===== src/rtl/paralelo_serial.sv =====
// Parallel-to-serial bit-clock stage: WIDTH-bit words in through ready/valid,
// MSB-first serial stream out, padded with IDLE_SYM whenever no word is offered.
module paralelo_serial #(
    parameter int               WIDTH      = 8,
    parameter logic [WIDTH-1:0] IDLE_SYM   = WIDTH'(8'hBC),
    parameter int               INIT_WORDS = 4
) (
    input  logic             clk,
    input  logic             reset,
    input  logic [WIDTH-1:0] data_in,
    input  logic             valid_in,
    output logic             ready_out,
    output logic             data_out,
    output logic             frame_start,
    output logic             is_data
);

    localparam int CW = $clog2(WIDTH);
    localparam int IW = $clog2(INIT_WORDS + 1);
    localparam logic [CW-1:0] LAST_BIT  = CW'(WIDTH - 1);
    localparam logic [IW-1:0] INIT_LAST = IW'(INIT_WORDS);

    typedef enum logic [1:0] {
        ST_START  = 2'd0,
        ST_INIT   = 2'd1,
        ST_ACTIVE = 2'd2
    } state_t;

    state_t           state_r;
    state_t           state_nxt_s;
    logic [IW-1:0]    init_cnt_r;
    logic [IW-1:0]    init_cnt_nxt_s;
    logic [CW-1:0]    bit_cnt_r;
    logic [WIDTH-1:0] shift_r;
    logic [WIDTH-1:0] word_s;
    logic             load_s;
    logic             ready_s;
    logic             take_s;
    logic             data_out_r;
    logic             frame_start_r;
    logic             is_data_r;

    // Slot timing: a word is loaded on the first START edge and whenever the last bit is on the line.
    always_comb begin
        load_s  = 1'b0;
        ready_s = 1'b0;
        if (state_r == ST_START) begin
            load_s = 1'b1;
        end else if (bit_cnt_r == LAST_BIT) begin
            load_s = 1'b1;
        end else begin
            load_s = 1'b0;
        end
        ready_s = (state_r == ST_ACTIVE) && (bit_cnt_r == LAST_BIT);
        take_s  = ready_s && valid_in;
        word_s  = take_s ? data_in : IDLE_SYM;
    end

    // Next-state: count idle words through init, then stay ACTIVE until reset.
    always_comb begin
        state_nxt_s    = state_r;
        init_cnt_nxt_s = init_cnt_r;
        case (state_r)
            ST_START: begin
                init_cnt_nxt_s = IW'(1);
                if (INIT_WORDS == 1) begin
                    state_nxt_s = ST_ACTIVE;
                end else begin
                    state_nxt_s = ST_INIT;
                end
            end
            ST_INIT: begin
                if (load_s) begin
                    init_cnt_nxt_s = init_cnt_r + IW'(1);
                    if ((init_cnt_r + IW'(1)) == INIT_LAST) begin
                        state_nxt_s = ST_ACTIVE;
                    end else begin
                        state_nxt_s = ST_INIT;
                    end
                end else begin
                    state_nxt_s = ST_INIT;
                end
            end
            ST_ACTIVE: begin
                state_nxt_s = ST_ACTIVE;
            end
            default: begin
                state_nxt_s    = ST_START;
                init_cnt_nxt_s = {IW{1'b0}};
            end
        endcase
    end

    // State and init counter registers.
    always_ff @(posedge clk or negedge reset) begin
        if (!reset) begin
            state_r    <= ST_START;
            init_cnt_r <= {IW{1'b0}};
        end else begin
            state_r    <= state_nxt_s;
            init_cnt_r <= init_cnt_nxt_s;
        end
    end

    // Serialiser: the shift register holds the not-yet-sent bits left-aligned.
    always_ff @(posedge clk or negedge reset) begin
        if (!reset) begin
            bit_cnt_r     <= {CW{1'b0}};
            shift_r       <= {WIDTH{1'b0}};
            data_out_r    <= 1'b0;
            frame_start_r <= 1'b0;
            is_data_r     <= 1'b0;
        end else if (load_s) begin
            bit_cnt_r     <= {CW{1'b0}};
            shift_r       <= {word_s[WIDTH-2:0], 1'b0};
            data_out_r    <= word_s[WIDTH-1];
            frame_start_r <= 1'b1;
            is_data_r     <= take_s;
        end else begin
            bit_cnt_r     <= bit_cnt_r + CW'(1);
            shift_r       <= {shift_r[WIDTH-2:0], 1'b0};
            data_out_r    <= shift_r[WIDTH-1];
            frame_start_r <= 1'b0;
            is_data_r     <= is_data_r;
        end
    end

    assign ready_out   = ready_s;
    assign data_out    = data_out_r;
    assign frame_start = frame_start_r;
    assign is_data     = is_data_r;

endmodule


===== config.mk =====
export PLATFORM = asap7
export DESIGN_NAME = paralelo_serial
export DESIGN_NICKNAME = d
export VERILOG_FILES = /design/src/rtl/paralelo_serial.sv
export SDC_FILE = /design/constraint.sdc
export NUM_CORES = 1
export LEC_CHECK = 0
export BUFFER_PORTS_ARGS = -buffer_cell BUFx2_ASAP7_75t_R
export CORE_MARGIN = 1
export CORE_UTILIZATION = 40
export CORNER = WC
export CTS_CLUSTER_SIZE = 12
export DETAILED_ROUTE_END_ITERATION = 10
export PLACE_DENSITY = 0.7
export SYNTH_ARGS = -nofsm -noshare
export SYNTH_HDL_FRONTEND = slang
export SYNTH_SLANG_ARGS = --single-unit
export TNS_END_PERCENT = 30

===== constraint.sdc =====
# times in ps, capacitances in fF
create_clock -name clk -period 530 [get_ports clk]
set_clock_uncertainty 5 [all_clocks]
set_input_delay 106 -clock clk [delete_from_list [all_inputs] [get_ports clk]]
set_output_delay 106 -clock clk [all_outputs]
set_load 1 [all_outputs]

* Yosys cells after proc, flatten, opt, wreduce, memory -nomap -nowiden *
Index checks and enable logic that the tools add are counted.

storage, ports and cells
  logic and storage cells = 31
  input port bits = 11
  flip-flop bits (word level) = 19
  output and inout bits = 4

cells by class
  $add $sub $neg = 2
  muxes and demuxes = 12
  reductions and logical operators = 4
  bitwise logic cells = 1
  equal/unequal tests = 5

operators with widths
  kind                                            number
  two-way mux 8 bit                               2
  case mux 3 bit (3 select lines)                 1
  adder 3 x 1 -> 3 bit (second input constant)    2
  == test 3 bit (second input constant)           2
  two-way mux 3 bit                               2
  case mux 2 bit (3 select lines)                 1
  two-way mux 1 bit                               4
  two-way mux 2 bit                               2
  == test 2 x 1 -> 1 bit (second input constant)  1
  == test 2 bit (second input constant)           1
  logical AND 1 bit                               2
  zero test 2 bit                                 1
  inequality test 2 bit (second input constant)   1
  AND reduction 2 bit                             1
  inverter 1 bit                                  1

* Longest topological paths before layout *
Gate-level depths: netlist (run 1).

  depth in word-level cells = 5
  depth in mapped cells = 4
  depth with buffers taken out = 3

* Worst setup path after synthesis (run 1) *
No wires, ideal clock.

  kind = register to register
  start = register bit_cnt_r[0]
  end = register shift_r[2]
  data required time = 490.8 ps
  buffers on the path = 1
  library setup time = 34.2 ps
  period minus slack after synthesis = 316.3 ps
  slack = 213.7 ps
  arrival time = 277.1 ps
  cell stages (with the launch flop) = 5
  cells stage by stage = DFFASRHQNx1 -> NOR3x2 -> AND4x1 -> BUFx6f -> AO22x2

between the ends
  word-level cells in the longest chain between the ends = 5
  elaborated cells between the ends (all ways) = 7
  classes of those cells = eq/ne: 1; mux: 4; reduce/logical: 2

ends and longest elaborated chain
  element                 RTL line  text
  from (decl)             33        logic [CW-1:0] bit_cnt_r;
  from (signal assigned)  108       bit_cnt_r <= {CW{1'b0}};
  from (signal assigned)  114       bit_cnt_r <= {CW{1'b0}};
  from (signal assigned)  120       bit_cnt_r <= bit_cnt_r + CW'(1);
  == test 3 bit (*)       49, 54
  logical AND 1 bit       54        ready_s = (state_r == ST_ACTIVE) && (bit_cnt_r == LAST_BIT);
  logical AND 1 bit       55        take_s = ready_s && valid_in;
  two-way mux 8 bit       56        word_s = take_s ? data_in : IDLE_SYM;
  two-way mux 8 bit (*)   113       end else if (load_s) begin
  to (signal assigned)    109       shift_r <= {WIDTH{1'b0}};
  to (signal assigned)    115       shift_r <= {word_s[WIDTH-2:0], 1'b0};
  to (signal assigned)    121       shift_r <= {shift_r[WIDTH-2:0], 1'b0};
  to (decl)               34        logic [WIDTH-1:0] shift_r;

Mark *: on every way between the ends. The rest lies on a longest branch, timed or not.
A chain may end at the register's enable or synchronous reset.

* Final worst setup path (run 1) *
  start = register state_r[1]
  end = output ready_out

between the ends
  word-level cells in the longest chain between the ends = 2

ends and longest elaborated chain
  element                 RTL line  text
  from (decl)             29        state_t state_r;
  from (signal assigned)  100       state_r <= state_nxt_s;
  == test 2 bit           54
  logical AND 1 bit       54
  to (decl)               12        output logic ready_out,

No other way between the ends.

==> results.toml, run 1 <==
[run_status]
outcome = "finished, final reports clean"

[detailed_routing]
wl_per_cell_um = 1.171
drt_wl_total_um = 164
ant_nets = 0
viasPerCell = 5.071
drc = 0
dr.pass1.iters = 2
vias = 710
drtIter0Drc = 37

[synth]
synth-compound-area-share_pct = 16.73
synth_warnings = 1
synth.distinct_cells = 27
synth_area_um2 = 11.94
yosysSeqAreaShare_pct = 57.14
synth-adder-area-share_pct = 0
yosys.area_share.simple_pct = 14.29
synth_comb_area_leader = "compound AO/OA/AOI/OAI gates"
synth_xor_area_share_pct = 2.686
synth_seq_cells = 18
synth_area_per_cell_um2 = 0.1682
syn_inst = 71

[clock_tree]
cts_tree = "built"
clk_pin_slew_ps = 44
cts.path.max_buffers = 2
cts-resized-gates = 0
cts_buffers = 3
clock-sinks = 18
clock_latency_ps = 65
postCtsSetupBuffers = 0
hold_buffers = 0
htreeDepth = 1
root_buffer = "BUFx2"

[timing]
tightest_slew_ps = 159.2
hold_viol = 0
fin_crit_sh_pct = 81.32
max_clock_freq_ghz = 2.320
drv_slew = 0
fin_ws_ps = 99.01
rsz0062_at_grt = "false"
relSlewSlack_pct = 50.24
min_period_ps = 431.0
setup_viol = 0
timing.setup.tns_ps = 0

[power_and_ir_drop]
p_per_area_mw_per_mm2 = 2794
max-vdd-ir-drop_uv = 1480
p_leak_nw = 134.0

[flow_run]
max_cap_violations = 0

[worst_setup_path]
endpoint_kind = "primary output"
crit_fanout = 7
cp.arrival_ps = 320
critPathKind = "flop to primary output"
start_kind = "flop"
required_ps = 419

[finish]
fin_nets = 115
drive_gt1_share_pct = 31.37
final_util_pct = 53.00
syn_to_final_growth_pct = 22.96
num-fill-cells = 146
diodes = 0

[place]
pre_cts_ws_ps = 164.8
gp_congestion = 0.4643
io_buffers = 14
post-dp-hpwl_um = 129.3

[global_routing]
grt_pass1_wl_um = 285
overflow = 0
grtUsageTotal_pct = 3.891
grt_max_degree = 19
first_global_vias = 694

[floorplanning]
io_pins = 15
die_area_um2 = 55.70
rows = 19
start_util_pct = 43.11
fp.dieH_um = 7.463
dieWidth_um = 7.463
core-area_um2 = 27.70

[min_path]
min_path_type = "input port to asynchronous set/reset pin"
through the flow:
step | cells | area [um^2] | power, mW | hold WS [ps]
after floorplan | 88 | 12.68 | 0.02657 | 69.41
after global placement | 137 | 14.46 | 0.02843 | 70.59
after detailed placement | 137 | 14.46 | 0.02844 | 71.00
after CTS | 140 | 14.68 | 0.04121 | 41.64
after global routing | 140 | 14.68 | 0.04227 | 41.13
final | 140 | 14.68 | 0.04102 | 41.11
cells in the final DEF (no fill, tap or decap):
cell,instances
AND3x1,2
AO22x2,2
BUFx2,17
AO21x1,2
OA21x2,2
TIEHIx1,18
AND2x4,2
AND2x2,4
XNOR2x2,1
NOR2x1,1
DFFASRHQNx1,18
AOI22x1,5
AND4x1,1
XOR2x2,1
INVx1,16
AOI21x1,1
OR5x1,1
NOR3x2,1
AO21x2,1
AO221x1,1
AND5x1,1
OAI21x1,1
OR2x2,1
AO32x1,1
OR3x1,1
logic make-up (layout without fill, tap and decap cells):
logic type             after synthesis  count (layout)
XOR/XNOR                             2               2
flip-flops                          18              18
AO/OA/AOI/OAI                       16              16
buffers and inverters               19              33
other                                1              18
AND/OR/NAND/NOR                     15              15
sequential cells by signal (all words and copies together), names as in the netlist:
register	count
frame_start	1
shift_r	7
state_r	2
data_out	1
init_cnt_r	3
is_data	1
bit_cnt_r	3
layout make-up:
class                   count  area (um^2)  share of cell area, %
inverters                  16       0.6998                  4.767
repair buffers             14        1.021                  6.951
multi-input cells          33        4.024                  27.41
flip-flops and latches     18        6.823                  46.47
tie cells                  18       0.7873                  5.362
clock buffers               3       0.2187                  1.490
well taps                  38        1.108                  7.547
power by group:
group | leakage [nW] | switching [mW] | internal [mW]
combinational | 87.8 | 0.00210 | 0.00154
clock | 2.83 | 0.00871 | 0.00458
sequential | 43.3 | 0.000321 | 0.0236
critical path: stages (launching register included):
cell	delay [ps]
DFFASRHQNx1	134
INVx1	46
AND3x1	46
BUFx2	29
cells in the mapped netlist (all sizes together):
library cell	n	area share, %
AND5	1	0.98
AND2	6	5.4
BUF	3	2.9
NOR2	1	0.73
OR2	1	0.73
AO21	3	2.3
OR5	1	0.98
AOI21	1	0.98
OAI21	1	0.98
DFFASRHQN	18	57
NOR3	1	2.4
XOR2	1	1.3
AND4	1	0.85
AND3	2	1.5
AO221	1	1.2
AO22	2	2.4
OR3	1	0.73
XNOR2	1	1.3
INV	16	5.9
TIEHI	1	0.37
AO32	1	0.98
AOI22	5	6.1
OA21	2	1.7
path summary, 6_finish.rpt:
kind	startpoint	slack, ps	depth (start not counted)	to
setup / recovery	state_r[1]	99	3	ready_out
max in group asynchronous	reset	445	1	is_data
min in group clk	data_in[0]	57	2	shift_r[1]
hold reg to reg	shift_r[2]	68	1	shift_r[3]
setup reg to reg	state_r[1]	161	3	shift_r[7]
hold / removal	reset	41	1	state_r[0]
layer usage:
| metal | wire length, um | up-vias | GRT usage [%] |
|---|---|---|---|
| M1 | - | 275 | - |
| M3 | 76 | 38 | 6.799 |
| M7 | 0 | - | 0 |
| M5 | 10 | 0 | 2.439 |
| M4 | 13 | 12 | 1.594 |
| M2 | 64 | 385 | 8.532 |
| M6 | 0 | 0 | 0 |
(Power assumes the default switching activity.)
==> run 2: changes to the inputs <==
ABC_AREA = 1   (was unset)
clock period = 420 ps   (was 530 ps; I/O delays follow)
==> results.toml, run 2 <==
[synth]
synth-adder-area-share_pct = 0
syn_inst = 98
synth_xor_area_share_pct = 0
synth_comb_area_leader = "simple AND/OR/NAND/NOR gates"
yosysSeqAreaShare_pct = 46.89
synth.most_common_cell = "INVx1"
synth-compound-area-share_pct = 14.23
synth.distinct_cells = 20
synth_top_area_share_pct = 46.89
synth_warnings = 1
yosys.area_share.simple_pct = 27.56
synth_seq_cells = 18
synthArstFlopShare_pct = 100.0
netlist_top_cells_area = "DFFASRHQNx1, AOI21x1, INVx1"
synth_area_um2 = 14.55
netlist.top_cell.by_area = "DFFASRHQNx1"
synthTopCellsByCount = "INVx1, DFFASRHQNx1, AOI21x1"
synth_area_per_cell_um2 = 0.1485
synth_ff_type = "DFFASRHQNx1"

[detailed_routing]
viasPerCell = 4.812
drtIter0Drc = 6
drt_wl_total_um = 215
dr.pass1.iters = 2
wl_per_cell_um = 1.188
ant_nets = 0
vias = 871
drc = 0

[worst_setup_path]
max_stage_delay_ps = 117
slowest_stage = "DFFASRHQNx1"
endpoint_kind = "primary output"
critPathKind = "flop to primary output"
path_cells = "INVx2 > NOR2x2 > AND2x2 > BUFx2"
cp.arrival_ps = 314
startpoint = "state_r[0]"
crit_fanout = 5
ff2ff_path_depth = 4
r2r-start = "bit_cnt_r[1]"
path_buf_inv = 2
required_ps = 331
path_depth = 4
start_kind = "flop"
critical_path.top_delay_family = "flip-flops"

[clock_tree]
postCtsSetupBuffers = 0
cts.path.max_buffers = 2
cts_buffers = 3
clock-sinks = 18
root_buffer = "BUFx2"
cts-resized-gates = 0
cts_tree = "built"
hold_buffers = 0
clk_pin_slew_ps = 50
clock_latency_ps = 67
htreeDepth = 1

[power_and_ir_drop]
clkPwrFrac_pct = 40.0
sequentialPowerShare_pct = 50.0
sw_frac_of_total_pct = 26.76
internal_power_uw = 44.07
max-vdd-ir-drop_uv = 1229
p_leak_nw = 175.6
p_per_area_mw_per_mm2 = 3342
p_sw_uw = 16.17
combPwrFrac_pct = 10.0

[timing]
relSlewSlack_pct = 62.48
tightest_slew_ps = 120.1
hold_viol = 0
timing.setup.tns_ps = 0
max_clock_freq_ghz = 2.481
min_period_ps = 403.1
fin_crit_sh_pct = 95.98
rsz0062_at_grt = "false"
setup_viol = 0
drv_slew = 0
fin_ws_ps = 16.87
holdWs_ps = 15.76

[finish]
num-fill-cells = 204
diodes = 0
regMostFlops = "shift_r"
layout.area.seq_um2 = 6.823
syn_to_final_growth_pct = 24.25
drive_gt1_share_pct = 27.74
fin_nets = 149
biggestRegsByFlops = "shift_r x7, bit_cnt_r x3, init_cnt_r x3"
final_util_pct = 50.78
largest_register_ffs = 7
final_cell_mix = "INVx1, BUFx2, DFFASRHQNx1, TIEHIx1, AOI21x1"
final_area_um2 = 18.08
multiInputGateArea_um2 = 6.080

[min_path]
min_path_type = "input port to asynchronous set/reset pin"

[floorplanning]
rows = 22
fp.dieH_um = 8.031
die_area_um2 = 64.50
core-area_um2 = 35.60
io_pins = 15
dieWidth_um = 8.031
start_util_pct = 40.87

[place]
post-dp-hpwl_um = 174.7
placed_area_um2 = 17.39
pre_cts_ws_ps = 82.77
io_buffers = 14
gp_congestion = 0.4999

[global_routing]
grt_pass1_wl_um = 384
grt_max_degree = 19
first_global_vias = 867
overflow = 0
grtUsageTotal_pct = 4.609

[run_status]
outcome = "finished, final reports clean"

[flow_run]
max_cap_violations = 0
-- run 2: path summary, 6_finish.rpt --
kind | slack [ps] | end
setup / recovery | 17 | ready_out
hold / removal | 16 | data_out
setup reg to reg | 86 | shift_r[2]
hold reg to reg | 80 | is_data
max in group asynchronous | 357 | state_r[0]
min in group clk | 30 | shift_r[4]
-- run 2: final cells by class --
class / count / area share, %
Tap cell: 44 / 7.097
Tie cell: 18 / 4.355
Sequential cell: 18 / 37.74
Multi-Input combinational cell: 50 / 33.63
Clock buffer: 4 / 2.177
Timing Repair Buffer: 20 / 8.065
Inverter: 27 / 6.935
-- run 2: power by group through the flow --
stage	combinational, mW	sequential, mW	clock [mW]
final	0.00602	0.0302	0.0242
after global routing	0.00649	0.0302	0.0259
after CTS	0.00606	0.0302	0.0246
after detailed placement	0.00606	0.0311	0
after global placement	0.00601	0.0311	0
after floorplan	0.00354	0.0311	0
-- run 2: logic make-up (layout without fill, tap and decap cells) --
kind of cell | count (synthesis) | after routing
and+or+nand+nor | 32 | 32
buffers and inverters | 29 | 51
AOI/OAI and AO/OA | 18 | 18
DFF | 18 | 18
other | 1 | 18
-- run 2: layer usage --
layer | vias to the layer above | routed length, um | part of all wire, % | global-route usage (%)
M4 | 11 | 10 | 4.7 | 1.825
M3 | 27 | 107 | 50 | 9.042
M1 | 352 | - | - | -
M5 | 0 | 9 | 4.2 | 1.917
M7 | - | 0 | 0 | 0
M2 | 481 | 87 | 40 | 9.821
M6 | 0 | 0 | 0 | 0
-- run 2: per-stage QoR --
stage               total power [mW]  instances
global placement             0.03710        173
finish                       0.06042        181
detailed placement           0.03717        173
floorplan                    0.03459        115
CTS                          0.06089        177
global route                 0.06260        181
